<file path="src/rtl/stream_downsizer.sv">
// Width down-converter: accepts one word of RATIO beats and emits the beats
// one per transfer on a narrow stream, flagging the final beat with out_last.
module stream_downsizer #(
    parameter int DATA_WIDTH = 8,
    parameter int RATIO      = 4,
    parameter int LSB_FIRST  = 1
) (
    input  logic                        clk,
    input  logic                        reset,
    input  logic [DATA_WIDTH*RATIO-1:0] in_data,
    input  logic                        in_valid,
    output logic                        in_ready,
    output logic [DATA_WIDTH-1:0]       out_data,
    output logic                        out_valid,
    input  logic                        out_ready,
    output logic                        out_last
);

    localparam int                CNT_W = $clog2(RATIO);
    localparam logic [CNT_W-1:0]  LAST  = CNT_W'(RATIO - 1);

    logic [DATA_WIDTH*RATIO-1:0] wbuf;
    logic [CNT_W-1:0]            cnt;
    logic                        loaded;

    logic                        at_last;
    logic                        rx;
    logic                        tx;
    logic [CNT_W-1:0]            idx;

    // Handshake: a transfer happens on a rising edge where valid && ready.
    // Valid never waits on ready; once raised, valid and data hold until
    // the transfer. in_ready is the only output that looks at out_ready.
    assign at_last   = (cnt == LAST);
    assign out_valid = loaded;
    assign out_last  = loaded && at_last;
    assign in_ready  = !reset && (!loaded || (out_ready && at_last));
    assign rx        = in_valid && in_ready;
    assign tx        = out_valid && out_ready;

    // A load takes priority over the final-beat transfer, which is what
    // lets a new word follow the last beat without a bubble.
    always_ff @(posedge clk) begin
        if (reset) begin
            loaded <= 1'b0;
            cnt    <= '0;
            wbuf   <= '0;
        end else if (rx) begin
            wbuf   <= in_data;
            cnt    <= '0;
            loaded <= 1'b1;
        end else if (tx && at_last) begin
            loaded <= 1'b0;
            cnt    <= '0;
        end else if (tx) begin
            cnt    <= cnt + 1'b1;
        end
    end

    assign idx = (LSB_FIRST != 0) ? cnt : (LAST - cnt);

    always_comb begin
        out_data = '0;
        for (int k = 0; k < RATIO; k++) begin
            if (idx == CNT_W'(k)) begin
                out_data = wbuf[k*DATA_WIDTH +: DATA_WIDTH];
            end
        end
    end

endmodule
</file>
<file path="config.mk">
export PLATFORM = asap7
export DESIGN_NAME = stream_downsizer
export DESIGN_NICKNAME = d
export VERILOG_FILES = /design/src/rtl/stream_downsizer.sv
export SDC_FILE = /design/constraint.sdc
export NUM_CORES = 1
export LEC_CHECK = 0
export BUFFER_PORTS_ARGS = -buffer_cell BUFx4_ASAP7_75t_R
export CORE_UTILIZATION = 30
export CORNER = BC
export CTS_CLUSTER_SIZE = 16
export DETAILED_ROUTE_END_ITERATION = 8
export GPL_ROUTABILITY_DRIVEN = 0
export PLACE_DENSITY = 0.59
export SLEW_MARGIN = 20
export SYNTH_ARGS = -nofsm -noshare
export SYNTH_HDL_FRONTEND = slang
export SYNTH_SLANG_ARGS = --single-unit
</file>
<file path="constraint.sdc">
# times in ps, capacitances in fF
create_clock -name clk -period 360 [get_ports clk]
set_input_delay 18 -clock clk [delete_from_list [all_inputs] [get_ports clk]]
set_output_delay 18 -clock clk [all_outputs]
set_load 2 [all_outputs]
</file>
==> impl_summary.md, run 1 <==
Worst setup path
In this run the register-to-register setup slack is 149 ps. The length in cells of the worst reg-to-reg path is 5. The worst setup path is of the flip-flop to output port kind. STA puts the critical path data required time at 342 ps. STA classifies the critical path endpoint as an output port. The endpoint of the lowest-slack register-to-register path is wbuf[7]$_SDFFE_PP0P_. The largest fanout on the critical path is 12. For the worst setup path, the data arrival time is 222 ps. The startpoint identified for the worst register-to-register timing path is cnt[1]$_SDFFE_PP0P_. STA classifies the critical path startpoint as a flip-flop.

Die
The initial utilization of the core area, before any placement, comes to 0.306. The floorplan step set the die width to 10.8 um. The die is 10.8 um tall.

The floorplan has 32 rows. The core region is 75.6 um^2. The die area is 116 um^2. The number of top-level design ports is 47.

Power and ir drop
For this design the total switching power over the nets is 0.0800 mW. After layout, the design draws a total of 0.312 mW. The maximum VDD drop is 1620 uV. The proportion of power drawn by flip-flops and latches is 0.520. The clock network power share is 0.271. The switching portion of total power is 0.257. Internal power comes to 0.232 mW. Summed over all cells, the static leakage comes to 18.5 nW. The power per unit of standard cell area is 9950 mW/mm^2. Of the total power, combinational logic draws 0.209.

Clock network
The clock passes through at most 2 buffers. In this run the clock root is driven by a BUFx2_ASAP7_75t_R. The CTS buffer count is 5. The later pin in the worst-skew pair is clocked with a latency of 38 ps. CTS built an H-tree with a depth of 2. TritonCTS built the clock tree. The count of clock tree sinks is 35.

The clock-pin slew on the worst setup and hold paths is 24 ps. In this run the post-CTS setup repair buffer count came out at 0.

Run
The number of max-cap violations is 0.

STA
Subtracting the final worst setup slack from the clock period gives 240 ps. The number of endpoints with negative hold slack in the final report is 0. The minimum hold slack is 8.99 ps. Setup repair after global routing left no endpoint under its margin.

The post-route clock period utilization is 0.667. The peak clock frequency supported by timing is 4.17 GHz. Between clock sinks in the finished design, the worst skew comes to 2.96 ps.

The setup violation total in the final timing report is 0. The number of max-slew violations in the final report is 0. At the pin with the least slew margin, the transition time is 94.6 ps. The worst pin sits at a relative slew slack of 0.704. The sum of negative setup slack is 0 ps.

Synthesis
The share of flip-flops with an asynchronous set or reset is 0. The number of different library cells used by synthesis comes to 20. The xor and xnor area share after synthesis is 0.00694. The flip-flop cell with the highest count after synthesis is DFFHQNx1_ASAP7_75t_R. The area of the mapped netlist is 23.1 um^2. The proportion of netlist area held by the largest area contributor is 0.442. By area, the combinational part of the netlist is dominated by compound AO/OA/AOI/OAI gates. After synthesis the netlist holds a flip-flop and latch count of 35. The total number of yosys warnings is 1. The most common cell in the synthesized netlist is INVx1_ASAP7_75t_R. Counting instances in the post-synthesis netlist gives the leading cell types as INVx1_ASAP7_75t_R, DFFHQNx1_ASAP7_75t_R, AO32x2_ASAP7_75t_R. The share of synthesized cell area in and, or, nand and nor gates is 0.0883.

For this run, the register share of the synthesized area comes to 0.442. The synthesized-area fraction occupied by ao, oa, aoi and oai cells is 0.317. The synthesized instance count is 174. Yosys attributes the largest share of cell area to DFFHQNx1_ASAP7_75t_R, AO32x2_ASAP7_75t_R, INVx1_ASAP7_75t_R, AO21x1_ASAP7_75t_R, OA211x2_ASAP7_75t_R. The average cell area after synthesis is 0.133 um^2.

Of the total synthesized cell area, the portion taken by full adders, half adders and majority gates is 0. The net count after synthesis is 210. The largest area contributor in the synthesized netlist is DFFHQNx1_ASAP7_75t_R.

Routing
In the detailed route, the total length drawn on M3 is 227 um. The average wire per cell in the routed design is 1.56 um. The detailed-route wire length is 488 um.

The length of routed wiring on M2 is 190 um. The ratio of routed vias to standard cells is 5.79. The DRC violation count after routing is 0. The final route contains 1811 vias. The detail route stage leaves a number of antenna-violating nets equal to 0. Detailed routing placed a total of 46 um of wire on M4. The iteration-0 DRC count of the detailed router is 77. The number of optimization iterations in the first detailed-route pass is 4.

Final layout
The net count of the finished layout is 284. The finished cells cover 31.3 um^2. The number of antenna diodes in the final layout is 0. Counting the fill cells in the layout gives 419. Of the cells placed in the final design, the portion with a size suffix greater than 1 is 0.542. The growth of design area from synthesis to finish is 35.6%. The finished layout holds 313 standard cells, fillers aside.

Global routing
The remaining global-route overflow is 0. The overall global routing resource usage is 0.0531. Entering global routing, the biggest net connects 37 pins. The via count of the first global-routing pass came to 1715.

The first global-routing pass estimated 753 um of wire.

Run status
The run finished with clean final reports.

Min path
In this run the most critical hold path is launched from out_ready. The worst hold path was traced through 3 stages. The worst hold path terminates at out_valid$_SDFFE_PP0P_. The path class of the lowest-slack min-delay path is input port to flip-flop.

Place
Including well taps, the total number of placed cells is 270. The count of buffers inserted at the top-level ports is 46. Once detailed placement completed, the half-perimeter wirelength came to 327 um. The cell area after placement is 28.0 um^2.
through the flow:
| stage | setup slack (ps) | util |
|---|---|---|
| finish | 120 | 0.415 |
| global route | 111 | 0.415 |
| CTS | 117 | 0.397 |
| detailed placement | 132 | 0.371 |
| global placement | 132 | 0.371 |
| floorplan | 202 | - |
worst max-delay path: stages (launching register included):
cell and delay [ps]:
DFFHQNx1_ASAP7_75t_R 71, INVx1_ASAP7_75t_R 35, OA211x2_ASAP7_75t_R 40, AO21x1_ASAP7_75t_R 17, BUFx4_ASAP7_75t_R 20
cell families after synthesis:
logic type	count (synthesis)
compound gates	63
buf+inv	53
flops	35
simple gates	22
xor+xnor	1
cell usage in the layout (no fill, tap or decap), types with 2 or more instances in the layout:
cell type	Yosys	layout
BUFx4_ASAP7_75t_R	0	46
BUFx2_ASAP7_75t_R	8	40
INVx1_ASAP7_75t_R	38	38
DFFHQNx1_ASAP7_75t_R	35	35
AO32x2_ASAP7_75t_R	30	30
AO21x1_ASAP7_75t_R	16	16
NOR2x1_ASAP7_75t_R	9	9
NAND2x1_ASAP7_75t_R	8	8
OA211x2_ASAP7_75t_R	8	8
OA21x2_ASAP7_75t_R	3	3
OR3x1_ASAP7_75t_R	2	2
AOI21x1_ASAP7_75t_R	2	2
AO32x1_ASAP7_75t_R	2	2
BUFx4f_ASAP7_75t_R	0	2
power groups by stage:
stage	registers [mW]	clock network, mW	logic [mW]
floorplan	0.167	0	0.0407
global placement	0.168	0	0.0568
detailed placement	0.168	0	0.0567
CTS	0.162	0.0859	0.0611
global route	0.163	0.0903	0.0685
finish	0.162	0.0845	0.0652
area by class of cell:
| type | instances | area, um^2 | area share |
|---|---|---|---|
| Inverter | 38 | 1.66 | 0.0530 |
| Tap cell | 64 | 1.87 | 0.0596 |
| Multi-Input combinational cell | 86 | 9.52 | 0.304 |
| Clock buffer | 8 | 0.671 | 0.0214 |
| Sequential cell | 35 | 10.2 | 0.326 |
| Timing Repair Buffer | 82 | 7.41 | 0.236 |
how the worst max path moves through the flow:
stage	start	endpoint	slack, ps	cells past startpoint
finish	cnt[1]$_SDFFE_PP0P_	out_data[1]	120	4
global route	cnt[1]$_SDFFE_PP0P_	out_data[1]	111	4
CTS	cnt[1]$_SDFFE_PP0P_	out_data[1]	117	4
detailed placement	cnt[1]$_SDFFE_PP0P_	wbuf[20]$_SDFFE_PP0P_	132	4
global placement	cnt[1]$_SDFFE_PP0P_	wbuf[20]$_SDFFE_PP0P_	132	4
floorplan	cnt[0]$_SDFFE_PP0P_	wbuf[0]$_SDFFE_PP0P_	202	6
sequential cells by signal (all words and copies together), names as in the netlist:
| name | cells |
|---|---|
| cnt | 2 |
| wbuf | 32 |
| out_valid | 1 |
what timing repair did:
action | 4_1_cts | 5_1_grt
resized for setup | 0 | 0
endpoints found under the hold margin | 19 | 16
hold buffers | 18 | 16
per-layer routing:
metal / track usage / up-vias / part of all wire
M5: 0.0259 / 0 / 0.049
M1: - / 755 / -
M4: 0.0239 / 31 / 0.094
M7: 0 / - / 0
M6: 0 / 0 / 0
M2: 0.111 / 924 / 0.39
M3: 0.101 / 101 / 0.47
No activity file was read; power rests on OpenSTA's default activity.
==> inputs of run 2 (changes only) <==
--- a/config.mk
+++ b/config.mk
@@ -5,13 +5,14 @@
 export SDC_FILE = /design/constraint.sdc
 export NUM_CORES = 1
 export LEC_CHECK = 0
+export ABC_AREA = 1
 export BUFFER_PORTS_ARGS = -buffer_cell BUFx4_ASAP7_75t_R
 export CORE_UTILIZATION = 30
 export CORNER = BC
 export CTS_CLUSTER_SIZE = 16
 export DETAILED_ROUTE_END_ITERATION = 8
 export GPL_ROUTABILITY_DRIVEN = 0
-export PLACE_DENSITY = 0.59
+export PLACE_DENSITY = 0.58
 export SLEW_MARGIN = 20
 export SYNTH_ARGS = -nofsm -noshare
 export SYNTH_HDL_FRONTEND = slang
==> constraint.sdc (replaced) <==
# times in ps, capacitances in fF
create_clock -name clk -period 220 [get_ports clk]
set_input_delay 11 -clock clk [delete_from_list [all_inputs] [get_ports clk]]
set_output_delay 11 -clock clk [all_outputs]
set_load 2 [all_outputs]
==> run 2 against run 1 <==
  * Clock skew shrank 1.4 ps
  * Sequential share of layout area shrank 8.6 points
  * Synthesized area grew 54%
  * Flip-flop and latch count is the same
  * Via count grew 25%
  * Combinational power grew 140%
  * First-iteration DRC count shrank 43%
  * Cell count grew 27%
  * Sequential power grew 70%
  * Synthesized cell count grew 42%
  * Critical path depth grew 1
  * Critical path type unchanged
  * Critical endpoint is now in_ready
==> impl_summary.md, run 2 <==
Run status
The flow ran to the end, and the final reports show no timing, DRC or antenna violations.

Die
The initial utilization of the core area, before any placement, comes to 0.312. The floorplan core area is 114 um^2. The die is 12.9 um tall. The die width is 12.9 um. The number of top-level design ports is 47.

The die area is 166 um^2. The number of cell rows is 39.

Synthesis
The synthesized flop and latch total is 35. The largest area contributor in the synthesized netlist is DFFHQNx1_ASAP7_75t_R. Counting instances in the post-synthesis netlist gives the leading cell types as NOR2x1_ASAP7_75t_R, DFFHQNx1_ASAP7_75t_R, OAI21x1_ASAP7_75t_R.

The synthesized instance count is 247. In the post-synthesis netlist, the biggest area contributors are DFFHQNx1_ASAP7_75t_R, NAND3x1_ASAP7_75t_R, OAI21x1_ASAP7_75t_R, NOR2x1_ASAP7_75t_R, AOI22x1_ASAP7_75t_R. The sequential share of the synthesized area is 0.288. The number of different library cells in the post-synthesis netlist is 25.

Summing every instance area after synthesis gives 35.5 um^2. In the synthesized netlist the async set-or-reset flop fraction comes to 0. The number of nets handed over by synthesis was 283. Of the post-synthesis cell area, the dominant cell type holds 0.288. The flip-flop cell with the highest count after synthesis is DFFHQNx1_ASAP7_75t_R. In this run the mean area of a mapped cell was 0.144 um^2. For this run, the number of Yosys warnings is 1.

The library cell with the highest instance count after synthesis is NOR2x1_ASAP7_75t_R.

Worst setup path
The arrival time at the worst endpoint is 203 ps. At the worst endpoint, the required time is 209 ps. The largest single stage delay on the critical path is 54 ps. The reg-to-reg startpoint is cnt[1]$_SDFFE_PP0P_. The worst setup path is captured at an output port. On the critical path, the stage with the largest delay is an instance of DFFHQNx2_ASAP7_75t_R. The worst register-to-register path has a depth of 6. The critical path contains buffers and inverters numbering 2 combined.

The kind of cell adding the most delay to the critical path is flip-flops. Along the worst path, the maximum fanout reaches 12. The type of the worst setup path is flip-flop to output port. The worst register-to-register path ends at wbuf[19]$_SDFFE_PP0P_. The category of the worst setup path launch point is a flip-flop. The register-to-register setup slack is 35 ps.

The signal on the critical path passes through NOR2x2 -> NAND2x1 -> AOI21x1 -> BUFx4f -> BUFx4.

Min path
The path class of the lowest-slack min-delay path is input port to flip-flop. The worst hold path endpoint is wbuf[27]$_SDFFE_PP0P_. The cell count of the worst hold path is 4. The beginning of the worst hold path is in_data[27].

Routing
The via total after detailed routing is 2265. After detailed routing, the number of remaining DRC violations is 0. After detailed routing, the average wire length per cell comes to 1.66 um. Once detail routing completed, the nets flagged for antenna violations numbered 0. The iteration-0 DRC count of the detailed router is 44. The ratio of routed vias to standard cells is 5.68. For this run, the detailed router's first-pass iteration total came to 3.

For this block, the routed nets add up to 663 um of wire.

Place
Buffers placed on the I/O ports in this run total 46. The cell total after placement is 358. The HPWL after detailed placement is 490 um.

Global routing
The overall global routing resource usage is 0.0526. Entering global routing, the biggest net connects 35 pins. The first global-routing pass estimated 1120 um of wire. For this run the aggregate overflow at the end of global routing stands at 0.

The via count of the first global-routing pass came to 2370.

Final layout
The number of nets in the layout is 358. The layout filler cell count is 557. The multi-input logic area is 20.6 um^2. In the final layout, the share of cells above drive strength 1 is 0.402.

The number of antenna diodes is 0. The library cell used most frequently in the layout, excluding fill and tap cells, is BUFx4_ASAP7_75t_R. For this run, the number of standard cells in the final layout without fillers is 399. In the layout the commonest cells are BUFx4_ASAP7_75t_R, NOR2x1_ASAP7_75t_R, OAI21x1_ASAP7_75t_R.

The flip-flop count of the largest register after layout is 32. In the final layout, flip-flops and latches occupy 10.2 um^2. The growth of design area from synthesis to finish is 20.6%. Counting flops per register, the top entry is wbuf.

STA
At the pin with the least slew margin, the transition time is 119 ps. Setup repair after global routing could not meet its margin everywhere. The worst pin sits at a relative slew slack of 0.629.

Setup violations remaining at the end of the flow were counted as 0. The time the final worst path needs with I/O delays and setup is 214 ps. The number of endpoints with negative hold slack in the final report came to 0. The clock skew is 1.59 ps. The post-route clock period utilization is 0.973. The number of max-slew violations in the final report was 0.

Static timing analysis puts the maximum clock frequency at 4.67 GHz.

Clock network
The tree built by TritonCTS fans out to 35 sinks. The clock passes through at most 2 buffers. Clock latency on the worst-skew pair, taken at its later pin, is 40 ps. The H-tree level count is 2.

Buffers inserted during clock tree synthesis total 5. The tree is rooted in a BUFx4_ASAP7_75t_R. The CTS tree is done. Clock-pin slew was measured on the worst setup and hold paths at 15 ps.

Power and ir drop
Of the total power, the share spent switching nets is 0.306. The maximum VDD drop is 3320 uV. The power per unit of standard cell area is 13200 mW/mm^2.

The post-layout total power is 0.566 mW. The clock network power share is 0.240. The analysis attributes to net switching a power of 0.173 mW. Internal power comes to 0.393 mW. The share of total power dissipated in combinational logic is 0.273. The leakage power total is 26.0 nW. The proportion of power drawn by flip-flops and latches is 0.487.

Run
Max-cap violations in this run came to 0.
-- run 2: cell types whose count changed in the layout (fill, tap and decap cells not counted), moves of 13 or more --
cell                 previous run  this run
AO21x1_ASAP7_75t_R             16         0
AO32x2_ASAP7_75t_R             30         0
AOI22x1_ASAP7_75t_R             0        14
INVx1_ASAP7_75t_R              38        17
NAND2x1_ASAP7_75t_R             8        21
NAND2x2_ASAP7_75t_R             0        15
NAND3x1_ASAP7_75t_R             0        32
NOR2x1_ASAP7_75t_R              9        37
OAI21x1_ASAP7_75t_R             0        34
-- run 2: power groups by stage --
stage               logic [mW]  clock network, mW  registers [mW]
CTS                      0.156              0.137           0.276
global route             0.163              0.143           0.276
detailed placement       0.143                  0           0.283
finish                   0.155              0.136           0.276
global placement         0.142                  0           0.283
floorplan                0.122                  0           0.281
-- run 2: worst max-delay path by stage --
| stage | from | endpoint | cells after the start |
|---|---|---|---|
| 2_1_floorplan | cnt[0]$_SDFFE_PP0P_ | wbuf[10]$_SDFFE_PP0P_ | 6 |
| 3_3_place_gp | cnt[1]$_SDFFE_PP0P_ | wbuf[11]$_SDFFE_PP0P_ | 6 |
| 3_5_place_dp | cnt[1]$_SDFFE_PP0P_ | out_data[0] | 5 |
| 4_1_cts | cnt[0]$_SDFFE_PP0P_ | in_ready | 5 |
| 5_1_grt | cnt[0]$_SDFFE_PP0P_ | in_ready | 5 |
| 6_report | cnt[0]$_SDFFE_PP0P_ | in_ready | 5 |
-- run 2: area by class of cell --
cell class | instances | area share
clock buffers | 6 | 0.0136
inverters | 20 | 0.0215
multi-input cells | 171 | 0.481
flip-flops and latches | 35 | 0.239
well taps | 78 | 0.0532
repair buffers | 89 | 0.192
-- run 2: logic make-up after synthesis --
| kind of cell | after synthesis | synth area share |
|---|---|---|
| simple gates | 109 | 0.361 |
| compound gates | 60 | 0.206 |
| buf+inv | 41 | 0.136 |
| xor+xnor | 2 | 0.00904 |
| flops | 35 | 0.288 |
-- run 2: stage by stage --
stage | setup slack, ps | area, um^2 | TNS, ps | utilization | hold WS, ps
finish | 6.03 | 42.8 | 0 | 0.376 | 1.22
global route | -0.405 | 42.8 | -0.405 | 0.376 | 1.36
CTS | 2.62 | 42.7 | 0 | 0.375 | 1.03
detailed placement | 28.3 | 39.4 | 0 | 0.347 | 34.1
global placement | 30.4 | 39.4 | 0 | 0.347 | 34.0
floorplan | 66.2 | 35.5 | 0 | - | 14.9
-- run 2: worst register-to-register path: stages (launching register included) --
cell and delay [ps]:
DFFHQNx2_ASAP7_75t_R 53, BUFx3_ASAP7_75t_R 19, NOR3x1_ASAP7_75t_R 14, OAI21x1_ASAP7_75t_R 13, BUFx6f_ASAP7_75t_R 21, OAI21x1_ASAP7_75t_R 44, NAND2x2_ASAP7_75t_R 12
-- run 2: metal layers --
layer	wire, um	vias to the layer above	part of all wire	GRT usage
M1	-	955	-	-
M2	282	1206	0.43	0.124
M6	0	0	0	0
M7	0	-	0	0
M5	26	0	0.039	0.0185
M4	31	31	0.047	0.0145
M3	321	73	0.48	0.100
-- run 2: timing repair --
action / CTS / global route
pin swaps: 0 / 1
resized for setup: 3 / 2
setup buffers: 3 / 0
hold buffers: 32 / 0
endpoints found under the setup margin: 8 / 5
endpoints found under the hold margin: 32 / 0
==> inputs of run 3 (changes only) <==
--- a/config.mk
+++ b/config.mk
@@ -12,7 +12,7 @@
 export CTS_CLUSTER_SIZE = 16
 export DETAILED_ROUTE_END_ITERATION = 8
 export GPL_ROUTABILITY_DRIVEN = 0
-export PLACE_DENSITY = 0.58
+export PLACE_DENSITY = 0.57
 export SLEW_MARGIN = 20
 export SYNTH_ARGS = -nofsm -noshare
 export SYNTH_HDL_FRONTEND = slang
==> constraint.sdc (replaced) <==
# times in ps, capacitances in fF
create_clock -name clk -period 221 [get_ports clk]
set_input_delay 11.05 -clock clk [delete_from_list [all_inputs] [get_ports clk]]
set_output_delay 11.05 -clock clk [all_outputs]
set_load 2 [all_outputs]
==> run 3 against run 2 <==
  * Flip-flop and latch count unchanged
  * Critical path type unchanged
  * Cell count up 2.5%
  * Clock skew up 0.37 ps
  * Highest routed layer unchanged
  * Count of clock-buffer cells in the layout up 2
  * Non-clock buffer count up 8
  * Global-route usage down 0.15 points
  * Combinational power about the same
  * Die area unchanged
==> impl_summary.md, run 3 (synthesized netlist as in run 2, its figures left out) <==
Run status
The flow ran to the end, and the final reports show no timing, DRC or antenna violations.

Final layout
0 antenna diodes ended up in the layout. The most common library cell in the layout ignoring fill and taps is BUFx4_ASAP7_75t_R. Counting flops per register, the top entry is wbuf. Across the whole layout, storage elements account for 10.2 um^2. The growth of design area from synthesis to finish is 22.7%. In the layout the commonest cells are BUFx4_ASAP7_75t_R, NOR2x1_ASAP7_75t_R, BUFx2_ASAP7_75t_R. The layout filler cell count is 596. The number of nets in the layout is 366. The fraction of final layout cells with drive strength greater than 1 is 0.414. The flip-flop count of the largest register after layout is 32. The multi-input logic area is 20.4 um^2.

Routing
Before antenna repair, the detailed router went through 3 iterations. After detailed routing, the number of vias per cell comes to 5.81. The wire length on M4 is 39 um.

The M3 layer wire length in the routed design is 313 um. The length of routed wiring on M2 is 301 um. The detailed router placed 2377 vias in this run. In this run, the number of DRC markers left after iteration 0 of detailed routing was 52.

For this run, design rule violations remaining after detail routing come to 0. After detailed routing, the average wire length per cell comes to 1.66 um. The detailed-route wire length is 680 um. The final antenna-violating net count is 0.

Clock network
In this run the deepest clock path goes through 2 buffers. TritonCTS built the clock tree. The clock reaches the later pin of the worst-skew pair after 41 ps. The count of clock tree sinks is 35. Clock-pin slew was measured on the worst setup and hold paths at 16 ps. Buffers inserted during clock tree synthesis total 5. The H-tree was split into 2 levels. The root buffer cell chosen for the clock tree is BUFx4_ASAP7_75t_R.

Worst setup path
In this run the worst setup path begins at cnt[0]$_SDFFE_PP0P_. In this run the register-to-register setup slack is 34 ps. The kind of cell adding the most delay to the critical path is flip-flops. STA puts the critical path data required time at 210 ps.

The cell at the slowest stage of the critical path is DFFHQNx2_ASAP7_75t_R. The type of the worst setup path is flip-flop to output port. Traced cell by cell, the critical path runs through NOR2x2 -> NAND2x1 -> AOI21x1 -> BUFx3 -> BUFx4.

The total buffers and inverters traversed by the critical path is 2. The length in cells of the worst reg-to-reg path is 7. The reg-to-reg startpoint is cnt[0]$_SDFFE_PP0P_.

In this run the critical register-to-register path is captured at wbuf[8]$_SDFFE_PP0P_. The arrival time at the worst endpoint is 204 ps. The worst setup path is launched from a flip-flop. The largest single stage delay on the critical path is 57 ps. In this run the worst path has a maximum fanout of 11. The kind of end point of the critical path is an output port.

Place
Detailed placement ended at an HPWL of 496 um. The count of buffers inserted at the top-level ports is 46.

STA
The peak clock frequency supported by timing is 4.66 GHz. Subtracting the final worst setup slack from the clock period gives 215 ps. Setup repair after global routing left no endpoint under its margin.

Measured against its own limit, the worst slew margin works out to 0.760. The number of endpoints with negative hold slack in the final report is 0. After routing, the total negative slack on setup checks comes to 0 ps.

Setup violations remaining at the end of the flow were counted as 0. The number of max-slew violations in the final report is 0. The post-route clock period utilization is 0.972. The minimum hold slack is 1.06 ps. The clock skew is 1.96 ps. For the pin with the worst max-slew slack, the measured transition is 76.8 ps.

Die
The initial cell density of the core is 0.312. The number of cell rows is 39. The floorplan core area is 114 um^2.

The die covers 166 um^2. The number of top-level design ports is 47. The die is 12.9 um wide. The die height is 12.9 um.

Run
Across the run, the number of max-cap violations was 0.

Global routing
Global routing finished with a remaining overflow of 0. The wire length of the first global-routing pass is 1070 um. The overall global routing resource usage is 0.0511.

The via count of the first global-routing pass is 2276. Entering global routing, the biggest net connects 33 pins.

Min path
The beginning of the worst hold path is in_data[14]. The worst hold path terminates at wbuf[14]$_SDFFE_PP0P_. The path class of the lowest-slack min-delay path is input port to flip-flop. The cell count of the worst hold path is 4.

Power and ir drop
Dividing total power by cell area gives a power density of 13600 mW/mm^2. The analysis attributes to cell leakage a power of 27.0 nW. The design draws 0.594 mW.

The maximum VDD drop is 3710 uV.
## run 3: cell types whose count changed in the layout (fill, tap and decap cells not counted), sizes merged
cell	previous run	this run
BUF	95	105
## run 3: layout make-up
cell class                      count  area share
Timing Repair Buffer               97       0.203
Multi-Input combinational cell    171       0.470
Clock buffer                        8      0.0188
Inverter                           20      0.0211
Sequential cell                    35       0.235
Tap cell                           78      0.0523
## run 3: repair_timing
action,4_1_cts,5_1_grt
hold endpoints to repair,32,2
gates resized for setup,2,0
endpoints found under the setup margin,8,7
setup buffers,0,9
hold buffers,32,2
gates cloned,0,0
## run 3: tightest hold or removal path: stages
cell and delay, ps:
BUFx2_ASAP7_75t_R 11, BUFx4_ASAP7_75t_R 17, NAND3x1_ASAP7_75t_R 10, NAND2x1_ASAP7_75t_R 6
## run 3: per-layer routing
| metal | GRT usage | part of all wire | vias to the layer above |
|---|---|---|---|
| M2 | 0.122 | 0.44 | 1301 |
| M4 | 0.0174 | 0.057 | 29 |
| M6 | 0 | 0 | 0 |
| M5 | 0.0182 | 0.038 | 0 |
| M7 | 0 | 0 | - |
| M1 | - | - | 973 |
| M3 | 0.0934 | 0.46 | 74 |
## run 3: worst max-delay path by stage
| stage | to | depth (start not counted) | slack [ps] |
|---|---|---|---|
| global route | in_ready | 5 | 0.5 |
| finish | in_ready | 5 | 6 |
| floorplan | wbuf[10]$_SDFFE_PP0P_ | 6 | 67 |
| global placement | wbuf[8]$_SDFFE_PP0P_ | 5 | 35 |
| detailed placement | wbuf[8]$_SDFFE_PP0P_ | 5 | 33 |
| CTS | in_ready | 5 | 0.5 |
## run 3: power by group
part           total (mW)  switching (mW)  internal [mW]
logic               0.156          0.0840         0.0723
clock network       0.163          0.0815         0.0817
registers           0.274          0.0141          0.260
## run 3: through the flow
step,worst slack [ps],util,area [um^2],instances
final,6.20,0.383,43.5,409
after global routing,0.534,0.383,43.5,409
after CTS,0.497,0.374,42.6,398
after detailed placement,32.6,0.347,39.4,358
after global placement,35.1,0.347,39.4,358
after floorplan,67.2,-,35.5,247
